[config.mk]
export PLATFORM = asap7
export DESIGN_NAME = add_stage
export DESIGN_NICKNAME = d
export VERILOG_FILES = /design/src/rtl/add_pkg.sv /design/src/rtl/add_fifo.sv /design/src/rtl/add_stage.sv
export SDC_FILE = /design/constraint.sdc
export NUM_CORES = 1
export LEC_CHECK = 0
export BUFFER_PORTS_ARGS = -buffer_cell BUFx2_ASAP7_75t_R
export CAP_MARGIN = 20
export CORE_MARGIN = 2.5
export CORE_UTILIZATION = 35
export CORNER = TC
export CTS_BUF_LIST = BUFx8_ASAP7_75t_R
export DETAILED_ROUTE_END_ITERATION = 6
export PLACE_DENSITY = 0.59
export SETUP_SLACK_MARGIN = 5.0
export SYNTH_ARGS = -nofsm -noshare
export SYNTH_HDL_FRONTEND = slang
export SYNTH_SLANG_ARGS = --single-unit
[constraint.sdc]
# times in ps, capacitances in fF
create_clock -name clk -period 334 [get_ports clk]
set_input_delay 33.4 -clock clk [delete_from_list [all_inputs] [get_ports clk]]
set_output_delay 33.4 -clock clk [all_outputs]
set_load 2 [all_outputs]
[src/rtl/add_pkg.sv]
// add_pkg: shared defaults and types for the registered adder stage.
package add_pkg;
  localparam int AW_DEF = 4;
  localparam int DEPTH_DEF = 4;
  localparam int CW_DEF = 16;
  typedef logic [AW_DEF-1:0] opnd_t;
  typedef logic [AW_DEF:0] sum_t;
  typedef enum logic [1:0] {EMPTY, PARTIAL, FULL} occ_state_t;
endpackage

[src/rtl/add_fifo.sv]
// add_fifo: power-of-2 result FIFO with occupancy counter and registered head.
module add_fifo
  import add_pkg::*;
#(
  parameter int W = 5,
  parameter int DEPTH = 4
) (
  input  logic         clk,
  input  logic         rst_n,
  input  logic         push,
  input  logic         pop,
  input  logic [W-1:0] wdata,
  output logic [W-1:0] rdata,
  output logic         full,
  output logic         empty
);
  localparam int PW = $clog2(DEPTH);
  logic [W-1:0] mem [DEPTH];
  logic [PW-1:0] wptr, rptr;
  logic [PW:0] occ;
  occ_state_t state;
  always_comb state = occ == '0 ? EMPTY : occ == (PW+1)'(DEPTH) ? FULL : PARTIAL;
  assign full = state == FULL;
  assign empty = state == EMPTY;
  // Zero the head while empty so reset and drained states show a clean 0.
  assign rdata = empty ? '0 : mem[rptr];
  always_ff @(posedge clk or negedge rst_n)
    if (!rst_n) begin
      wptr <= '0;
      rptr <= '0;
      occ <= '0;
    end else begin
      if (push) wptr <= wptr + PW'(1);
      if (pop) rptr <= rptr + PW'(1);
      occ <= occ + (PW+1)'(push) - (PW+1)'(pop);
    end
  always_ff @(posedge clk)
    if (push) mem[wptr] <= wdata;
endmodule

[src/rtl/add_stage.sv]
// add_stage: registered AW-bit adder with valid/ready on both sides and a result FIFO.
module add_stage
  import add_pkg::*;
#(
  parameter int AW = AW_DEF,
  parameter int DEPTH = DEPTH_DEF,
  parameter int CW = CW_DEF
) (
  input  logic          clk,
  input  logic          rst_n,
  input  logic          in_valid,
  output logic          in_ready,
  input  logic [AW-1:0] in_a,
  input  logic [AW-1:0] in_b,
  output logic          out_valid,
  input  logic          out_ready,
  output logic [AW:0]   out_sum,
  output logic          out_carry,
  input  logic          clr,
  output logic [CW-1:0] txn_count
);
  logic full, empty, push, pop;
  logic [AW:0] sum;
  assign in_ready = rst_n && !full;
  assign out_valid = !empty;
  assign push = in_valid && in_ready;
  assign pop = out_valid && out_ready;
  assign sum = {1'b0, in_a} + {1'b0, in_b};
  assign out_carry = out_sum[AW];
  add_fifo #(.W(AW + 1), .DEPTH(DEPTH)) u_fifo (
    .clk(clk),
    .rst_n(rst_n),
    .push(push),
    .pop(pop),
    .wdata(sum),
    .rdata(out_sum),
    .full(full),
    .empty(empty)
  );
  always_ff @(posedge clk or negedge rst_n)
    if (!rst_n) txn_count <= '0;
    else if (clr) txn_count <= '0;
    else if (pop) txn_count <= txn_count + CW'(1);
endmodule

==> results of run 1 <==
[logic make-up (layout without fill, tap and decap cells)]
kind of cell	count (synthesis)	count (layout)	share of synthesized area (%)
and+or+nand+nor	86	86	23.6
buffers and inverters	45	88	7.01
other	1	23	0.129
xor gates and xnor gates	12	12	5.76
adders and majority gates	4	4	2.41
AOI/OAI and AO/OA	52	52	18.2
DFF	43	43	42.9
[registers in the layout (all words and copies together) (netlist names)]
signal and count:
u_fifo.occ 3, txn_count 16, u_fifo.mem 20, u_fifo.wptr 2
u_fifo.rptr 2
[worst paths after layout]
kind | startpoint | to | slack, ps | depth (start not counted)
worst max register to register | u_fifo.occ[2]$_DFF_PN0_ | u_fifo.occ[2]$_DFF_PN0_ | 40 | 8
min in group clk | clr | txn_count[14]$_DFFE_PN0P_ | 15 | 3
worst max-delay path | u_fifo.rptr[0]$_DFFE_PN0P_ | out_carry | 28 | 5
max in group asynchronous | rst_n | u_fifo.occ[2]$_DFF_PN0_ | 302 | 2
worst min register to register | u_fifo.mem[3][0]$_DFFE_PP_ | u_fifo.mem[3][0]$_DFFE_PP_ | 53 | 1
worst min-delay path | rst_n | txn_count[11]$_DFFE_PN0P_ | 8 | 2
[worst max-delay path, stage by stage (launching register included)]
cell	delay, ps
DFFASRHQNx1	80
BUFx3	46
NAND2x1	13
OA211x2	36
OA21x2	26
BUFx2	22
[cell usage after synthesis (all sizes together)]
| cell | count | area, µm² |
|---|---|---|
| AO31 | 3 | 0.700 |
| TIEHI | 1 | 0.0437 |
| DFFASRHQN | 23 | 8.72 |
| XNOR2 | 11 | 1.79 |
| OR5 | 4 | 0.467 |
| NAND3 | 1 | 0.160 |
| OAI21 | 3 | 0.350 |
| OR2 | 3 | 0.262 |
| AND2 | 11 | 0.962 |
| OA211 | 11 | 1.28 |
| NOR2 | 4 | 0.350 |
| AO21 | 3 | 0.262 |
| BUF | 10 | 0.831 |
| NAND2 | 17 | 1.49 |
| XOR2 | 1 | 0.160 |
| AND3 | 25 | 2.23 |
| FA | 4 | 0.816 |
| DFFHQN | 20 | 5.83 |
| OA21 | 10 | 1.02 |
| AND5 | 1 | 0.117 |
| AOI21 | 22 | 2.57 |
| AND4 | 6 | 0.612 |
| OR4 | 7 | 0.729 |
| INV | 35 | 1.55 |
| OR3 | 7 | 0.612 |
[per-layer routing]
layer | wire length [µm] | share of wire [%] | track usage, % | vias to the layer above
M1 | - | - | - | 916
M2 | 263 | 39 | 7.98 | 1256
M3 | 317 | 48 | 7.05 | 103
M4 | 57 | 8.5 | 1.68 | 27
M5 | 28 | 4.2 | 1.21 | 0
M6 | 0 | 0 | 0 | 0
M7 | 0 | 0 | 0 | -
[area by class of cell]
type                    instances  area (µm²)
fillers                       473        51.6
multi-input cells             154        16.9
flip-flops and latches         43        14.6
repair buffers                 45        3.41
well taps                      70        2.04
inverters                      35        1.55
clock buffers                   7        1.22
tie cells                      23        1.01
clock inverters                 1      0.0437
[power groups by stage]
stage | logic, mW | clock network [mW] | registers, mW
finish | 0.287 | 0.121 | 0.267
CTS | 0.292 | 0.122 | 0.267
detailed placement | 0.291 | 0 | 0.272
global placement | 0.291 | 0 | 0.272
global route | 0.305 | 0.128 | 0.272
floorplan | 0.242 | 0 | 0.259
[stage by stage]
stage	hold slack, ps	cells
final	7.93	378
after global routing	9.86	378
after CTS	10.5	378
after detailed placement	53.2	370
after global placement	52.7	370
after floorplan	12.2	265
[layout by cell type (no fill, tap or decap)]
cell type and count:
OR3x1 7, BUFx2 36, AO21x1 3, INVx2 1
AOI21x1 22, FAx1 4, XNOR2x2 9, BUFx3 9
AND3x1 22, OA21x2 10, NAND2x1 17, OR4x1 6
INVx1 35, OR2x2 3, OR5x1 4, AND3x2 3
OAI21x1 3, NOR2x1 4, OA211x2 11, AO31x2 3
NAND3x1 1, BUFx8 7, XNOR2x1 2, DFFASRHQNx1 23
XOR2x2 1, OR4x2 1, DFFHQNx1 20, AND5x1 1
AND2x2 11, TIEHIx1 23, AND4x1 6
==> impl_metrics.json, run 1 <==
{
  "status": "complete, no violations",
  "total_power_uw": 675,
  "hold_buffers": 0,
  "dr.pass1.iters": 2,
  "clk_latency_ps": 48,
  "n_antenna_cell": 0,
  "drive_gt1_share_pct": 34.1,
  "setup_viol_count_final": 0,
  "slew_violations": 0,
  "ant_nets": 0,
  "max_clock_freq_mhz": 3270,
  "clock_skew_ps": 2.30,
  "arrival_ps": 272,
  "post-dp-hpwl_um": 539,
  "core_area_um2": 92.4,
  "syn_inst": 243,
  "hold_violations": 0,
  "p_sw_uw": 238,
  "row_count": 35,
  "worst_pin_slew_ps": 109,
  "cts-htree-levels": 2,
  "numCtsBuffers": 5,
  "clock_power_share_pct": 18.0,
  "worstSetupStartpointType": "register",
  "switching_share_pct": 35.2,
  "num_vias": 2302,
  "area_delta_synth_final_pct": 20.2,
  "syn_area_um2": 33.9,
  "die_w_um": 14.8,
  "die-height_um": 14.8,
  "drc": 0,
  "vdd_ir_drop_max_mv": 4.35,
  "end_kind": "output pin",
  "p_seq_share_pct": 39.5,
  "gp_congestion": 0.555,
  "setup_ws_ps": 28.2,
  "period_share_pct": 91.6,
  "p_leak_nw": 30.1,
  "cts_tree": "done",
  "post_cts_resized": 0,
  "placed_area_um2": 39.5,
  "final_core_util_pct": 44.1,
  "root_buffer": "BUFx8",
  "p_int_uw": 437,
  "wl_per_cell_um": 1.76,
  "synth.distinct_cells": 31,
  "min_period_ps": 306,
  "pwr-share-comb_pct": 42.5,
  "path_class": "register to output pin",
  "postCtsSetupBuffers": 0,
  "synth-seq-cells": 43,
  "globalRouteOverflowTotal": 0,
  "io_buffers": 36,
  "grt_pass1_wl_um": 1070,
  "holdCritPathClass": "primary input to async pin",
  "max_cap_viol_count": 0,
  "ioPinCount": 37,
  "grt_use_total_pct": 3.68,
  "rsz0062_at_grt": "false",
  "powerDensity_mw_per_mm2": 16600,
  "grt_pass1_vias": 2147,
  "clk_pin_slew_ps": 16,
  "vias_per_cell": 6.09,
  "critPathRequiredTime_ps": 301,
  "crit_fanout": 17,
  "initial_core_util_pct": 36.7,
  "dieArea_um2": 220,
  "routed_wl_um": 667,
  "cts_buffer_depth": 2,
  "grt_max_degree": 28,
  "pre_cts_ws_ps": 33.4,
  "relSlewSlack_pct": 66.1,
  "avgSynthCellArea_um2": 0.140,
  "tns_ps": 0,
  "final_design_area_no_fill_um2": 40.8,
  "seq_area_frac_synth_pct": 42.9,
  "fin_nets": 324,
  "drt_first_iter_violations": 70,
  "yosys_warnings": 1,
  "cts_sinks": 43
}
No activity file was read; power rests on OpenSTA's default activity.
==> inputs of run 2 (changes only) <==
--- a/config.mk
+++ b/config.mk
@@ -7,7 +7,7 @@
 export LEC_CHECK = 0
 export BUFFER_PORTS_ARGS = -buffer_cell BUFx2_ASAP7_75t_R
 export CAP_MARGIN = 20
-export CORE_MARGIN = 2.5
+export CORE_MARGIN = 1.2
 export CORE_UTILIZATION = 35
 export CORNER = TC
 export CTS_BUF_LIST = BUFx8_ASAP7_75t_R
==> run 2 against run 1 <==
  * Setup slack gained 11 ps
  * Cell area shrank 0.79%
  * Critical path depth grew 3
  * First-iteration DRC count shrank 43%
  * Cell count shrank 0.53%
  * Global-route usage grew 1.6 points
  * Largest cell class unchanged
==> impl_metrics.json, run 2 (same netlist as run 1, synthesis figures left out) <==
{
  "status": "complete, no violations",
  "path_class": "register to register",
  "globalRouteOverflowTotal": 0,
  "arrival_ps": 329,
  "postCtsSetupBuffers": 0,
  "period_share_pct": 88.4,
  "total_power_uw": 662,
  "fin_cells": 376,
  "cts_tree": "done",
  "clock_skew_ps": 2.89,
  "fillers": 496,
  "crit_buf_inv": 1,
  "end_kind": "register",
  "grt_use_total_pct": 5.24,
  "cpMaxStageDelayCell": "DFFASRHQNx1",
  "slew_violations": 0,
  "rsz0062_at_grt": "false",
  "clk_latency_ps": 49,
  "clock_power_share_pct": 16.7,
  "dp.cells": 368,
  "grt_max_degree": 28,
  "final_core_util_pct": 43.8,
  "p_int_uw": 420,
  "cts_buffer_depth": 2,
  "relSlewSlack_pct": 66.0,
  "post-dp-hpwl_um": 480,
  "worstSetupStartpointType": "register",
  "path_cells": "AND3x2, INVx2, AND2x2, AO21x1, AND2x2, FAx1, XNOR2x2, XNOR2x2",
  "pwr-share-comb_pct": 43.4,
  "wl_per_cell_um": 1.64,
  "n_antenna_cell": 0,
  "crit_fanout": 4,
  "drt_first_iter_violations": 40,
  "drc": 0,
  "max_cap_viol_count": 0,
  "cpPeakStageDelay_ps": 70,
  "fin_nets": 322,
  "grt_pass1_wl_um": 1020,
  "register_area_um2": 14.6,
  "final_cell_mix": "36 x BUFx2, 34 x INVx1, 23 x DFFASRHQNx1, 23 x TIEHIx1",
  "die-height_um": 12.2,
  "cts_sinks": 43,
  "reg_top3": "u_fifo.mem: 20 flops, txn_count: 16 flops, u_fifo.occ: 3 flops",
  "p_sw_uw": 242,
  "switching_share_pct": 36.6,
  "setup_viol_count_final": 0,
  "tns_ps": 0,
  "max_clock_freq_mhz": 3390,
  "core_area_um2": 92.4,
  "vdd_ir_drop_max_mv": 4.74,
  "critPathRequiredTime_ps": 367,
  "gp_congestion": 0.538,
  "num_vias": 2315,
  "pre_cts_ws_ps": 35.9,
  "die_w_um": 12.2,
  "top_register": "u_fifo.mem",
  "cpLargestDelayFamily": "simple AND/OR/NAND/NOR gates",
  "clk_pin_slew_ps": 17,
  "worst_pin_slew_ps": 109,
  "root_buffer": "BUFx8",
  "cts-htree-levels": 2,
  "multi_input_area_um2": 16.9,
  "p_leak_nw": 29.7,
  "numCtsBuffers": 5,
  "setup_ws_ps": 38.8,
  "routed_wl_um": 615,
  "ant_nets": 0,
  "grt_pass1_vias": 2235,
  "final_common_cell": "BUFx2",
  "ioPinCount": 37,
  "vias_per_cell": 6.16,
  "hold_violations": 0,
  "io_buffers": 36,
  "min_period_ps": 295,
  "area_delta_synth_final_pct": 19.3,
  "holdCritPathClass": "primary input to async pin",
  "largest_reg_flops": 20,
  "placed_area_um2": 39.3,
  "fin_hold_ws_ps": 9.32,
  "dieArea_um2": 150,
  "post_cts_resized": 0,
  "drive_gt1_share_pct": 34.0,
  "dr.pass1.iters": 3,
  "initial_core_util_pct": 36.7,
  "final_design_area_no_fill_um2": 40.4,
  "hold_buffers": 0,
  "powerDensity_mw_per_mm2": 16400,
  "p_seq_share_pct": 39.8,
  "row_count": 35
}
run 2: cell count changes in the layout (fill, tap and decap cells not counted), sizes merged:
cell	before	now
BUF	52	48
INV	36	38
run 2: layout make-up:
cell class | instances | share of cell area, %
sequential | 43 | 36.0
tie | 23 | 2.49
tap | 70 | 5.05
clock buffer | 5 | 2.16
multi-input combinational | 154 | 41.9
clock inverter | 3 | 0.613
timing repair buffer | 43 | 8.00
inverter | 35 | 3.82
run 2: path summary, 6_finish.rpt:
kind	from	end	slack, ps	cells past startpoint
worst min-delay path	rst_n	txn_count[11]$_DFFE_PN0P_	9	2
min in group clk	clr	txn_count[14]$_DFFE_PN0P_	15	3
worst min register to register	u_fifo.mem[1][0]$_DFFE_PP_	u_fifo.mem[1][0]$_DFFE_PP_	53	1
max in group asynchronous	rst_n	u_fifo.rptr[1]$_DFFE_PN0P_	304	2
worst max register to register	u_fifo.occ[2]$_DFF_PN0_	u_fifo.occ[2]$_DFF_PN0_	39	8
worst max-delay path	u_fifo.occ[2]$_DFF_PN0_	u_fifo.occ[2]$_DFF_PN0_	39	8
run 2: worst reg2reg max path, stage by stage (launching register included):
cell	delay (ps)
DFFASRHQNx1	70
AND3x2	39
INVx2	9
AND2x2	23
AO21x1	25
AND2x2	23
FAx1	23
XNOR2x2	41
XNOR2x2	28
run 2: routing by layer:
layer  global-route usage [%]  vias up  routed length [µm]
M1                          -      912                   -
M2                       11.6     1261                 243
M3                       10.2      111                 297
M4                       1.94       31                  51
M5                       1.78        0                  23
M6                          0        0                   0
M7                          0        -                   0
run 2: power groups by stage:
| stage | Clock [mW] | Combinational (mW) | Sequential, mW |
|---|---|---|---|
| after floorplan | 0 | 0.242 | 0.259 |
| after global placement | 0 | 0.290 | 0.268 |
| after detailed placement | 0 | 0.291 | 0.268 |
| after CTS | 0.113 | 0.292 | 0.264 |
| after global routing | 0.117 | 0.305 | 0.268 |
| final | 0.111 | 0.288 | 0.264 |
==> inputs of run 3 (changes only) <==
--- a/config.mk
+++ b/config.mk
@@ -8,11 +8,12 @@
 export BUFFER_PORTS_ARGS = -buffer_cell BUFx2_ASAP7_75t_R
 export CAP_MARGIN = 20
 export CORE_MARGIN = 1.2
-export CORE_UTILIZATION = 35
+export CORE_UTILIZATION = 45
 export CORNER = TC
 export CTS_BUF_LIST = BUFx8_ASAP7_75t_R
 export DETAILED_ROUTE_END_ITERATION = 6
-export PLACE_DENSITY = 0.59
+export GPL_ROUTABILITY_DRIVEN = 0
+export PLACE_DENSITY = 0.71
 export SETUP_SLACK_MARGIN = 5.0
 export SYNTH_ARGS = -nofsm -noshare
 export SYNTH_HDL_FRONTEND = slang
==> run 3 against run 2 <==
  * Core utilization rose by 12 points
  * Global-route usage rose by 1.1 points
  * Largest power group unchanged
  * Flip-flop and latch count did not move
  * Sequential power barely moved
  * Critical path type unchanged
  * Maximum frequency fell by 0.56%
==> impl_metrics.json, run 3 (same netlist as run 1, synthesis figures left out) <==
{
  "hold_buffers": 0,
  "vdd_ir_drop_max_mv": 3.92,
  "gr-max-usage-layer": "M2",
  "grtUsagem3_pct": 12.6,
  "row_count": 31,
  "worstSetupStartpointType": "register",
  "cts_sinks": 43,
  "path_class": "register to register",
  "numCtsBuffers": 5,
  "clk_latency_ps": 48,
  "grt_use_total_pct": 6.35,
  "setup_viol_count_final": 0,
  "max_clock_freq_mhz": 3370,
  "top_register": "u_fifo.mem",
  "hold_violations": 0,
  "ant_nets": 0,
  "grtUsagem2_pct": 14.5,
  "cts_tree": "done",
  "holdCritPathClass": "primary input to async pin",
  "placed_area_um2": 39.1,
  "tns_ps": 0,
  "reg_top3": "u_fifo.mem: 20 flops, txn_count: 16 flops, u_fifo.occ: 3 flops",
  "grt_util_m4_pct": 1.80,
  "drive_gt1_share_pct": 34.0,
  "p_leak_nw": 29.8,
  "ioPinCount": 37,
  "cpLargestDelayFamily": "simple AND/OR/NAND/NOR gates",
  "die_w_um": 11.1,
  "cts_buffer_depth": 2,
  "clock_skew_ps": 2.51,
  "crit_fanout": 4,
  "fillers": 413,
  "min_period_ps": 297,
  "post_cts_resized": 0,
  "num_vias": 2256,
  "globalRouteOverflowTotal": 0,
  "crit_buf_inv": 1,
  "grt_pass1_vias": 2218,
  "status": "complete, no violations",
  "crit_start": "u_fifo.occ[2]$_DFF_PN0_",
  "arrival_ps": 330,
  "fin_cells": 368,
  "grt_pass1_wl_um": 1030,
  "final_common_cell": "BUFx2",
  "grt_max_degree": 28,
  "final_core_util_pct": 56.1,
  "root_buffer": "BUFx8",
  "final_cell_mix": "36 x BUFx2, 34 x INVx1, 23 x DFFASRHQNx1, 23 x TIEHIx1",
  "area_delta_synth_final_pct": 18.8,
  "io_buffers": 36,
  "fin_nets": 322,
  "max_cap_viol_count": 0,
  "largest_reg_flops": 20,
  "initial_core_util_pct": 47.2,
  "drt_first_iter_violations": 68,
  "end_kind": "register",
  "vias_per_cell": 6.13,
  "drc": 0,
  "register_area_um2": 14.6,
  "cpPeakStageDelay_ps": 70,
  "dr.pass1.iters": 3,
  "post-dp-hpwl_um": 467,
  "regToRegStartpoint": "u_fifo.occ[2]$_DFF_PN0_",
  "critPathRequiredTime_ps": 367,
  "multi_input_area_um2": 16.9,
  "n_antenna_cell": 0,
  "final_design_area_no_fill_um2": 40.3,
  "routed_wl_um": 592,
  "rsz0062_at_grt": "false",
  "dp.cells": 360,
  "die-height_um": 11.1,
  "powerDensity_mw_per_mm2": 16600,
  "relSlewSlack_pct": 66.3,
  "core_area_um2": 71.9,
  "dieArea_um2": 123,
  "path_cells": "AND3x2, INVx2, AND2x2, AO21x1, AND2x2, FAx1, XNOR2x2, XNOR2x2",
  "period_share_pct": 88.9,
  "cts-htree-levels": 2,
  "worst_pin_slew_ps": 108,
  "postCtsSetupBuffers": 0,
  "wl_per_cell_um": 1.61,
  "clk_pin_slew_ps": 17,
  "cpMaxStageDelayCell": "DFFASRHQNx1",
  "slew_violations": 0
}
## run 3: path summary, 6_finish.rpt
| path | end | slack, ps | cells after the start |
|---|---|---|---|
| hold / removal | u_fifo.wptr[1]$_DFFE_PN0P_ | 5 | 2 |
| min in group clk | txn_count[14]$_DFFE_PN0P_ | 15 | 3 |
| setup reg to reg | u_fifo.occ[2]$_DFF_PN0_ | 37 | 8 |
| hold reg to reg | u_fifo.mem[3][0]$_DFFE_PP_ | 53 | 1 |
| setup / recovery | u_fifo.occ[2]$_DFF_PN0_ | 37 | 8 |
| max in group asynchronous | txn_count[6]$_DFFE_PN0P_ | 304 | 2 |
## run 3: routing by layer
layer / routed length (µm) / vias to the layer above
M7: 0 / -
M6: 0 / 0
M5: 22 / 0
M4: 34 / 26
M3: 287 / 86
M2: 247 / 1232
M1: - / 912
## run 3: cell type report
type | instances | area share [%]
inverter | 35 | 3.84
timing repair buffer | 43 | 8.03
tap | 62 | 4.49
clock buffer | 6 | 2.61
tie | 23 | 2.50
multi-input combinational | 154 | 42.1
clock inverter | 2 | 0.362
sequential | 43 | 36.1
## run 3: per-stage QoR
step	hold WS, ps	worst slack (ps)	total power [mW]
after floorplan	12.2	18.0	0.501
after global placement	52.6	39.9	0.557
after detailed placement	53.2	35.9	0.560
after CTS	7.24	37.0	0.672
after global routing	7.59	29.3	0.694
final	5.35	37.2	0.668
## run 3: worst register-to-register path, delay by kind of cell, from the launching register on
| kind | cells | stage delay, ps |
|---|---|---|
| flops | 1 | 70 |
| xor+xnor | 2 | 69 |
| simple gates | 3 | 85 |
| fa+ha+maj | 1 | 23 |
| buf+inv | 1 | 9 |
| compound gates | 1 | 26 |
## run 3: report_power, final
| part | internal [mW] | switching (mW) | total [mW] |
|---|---|---|---|
| Combinational | 0.150 | 0.138 | 0.288 |
| Clock | 0.0632 | 0.0523 | 0.116 |
| Sequential | 0.214 | 0.0492 | 0.264 |
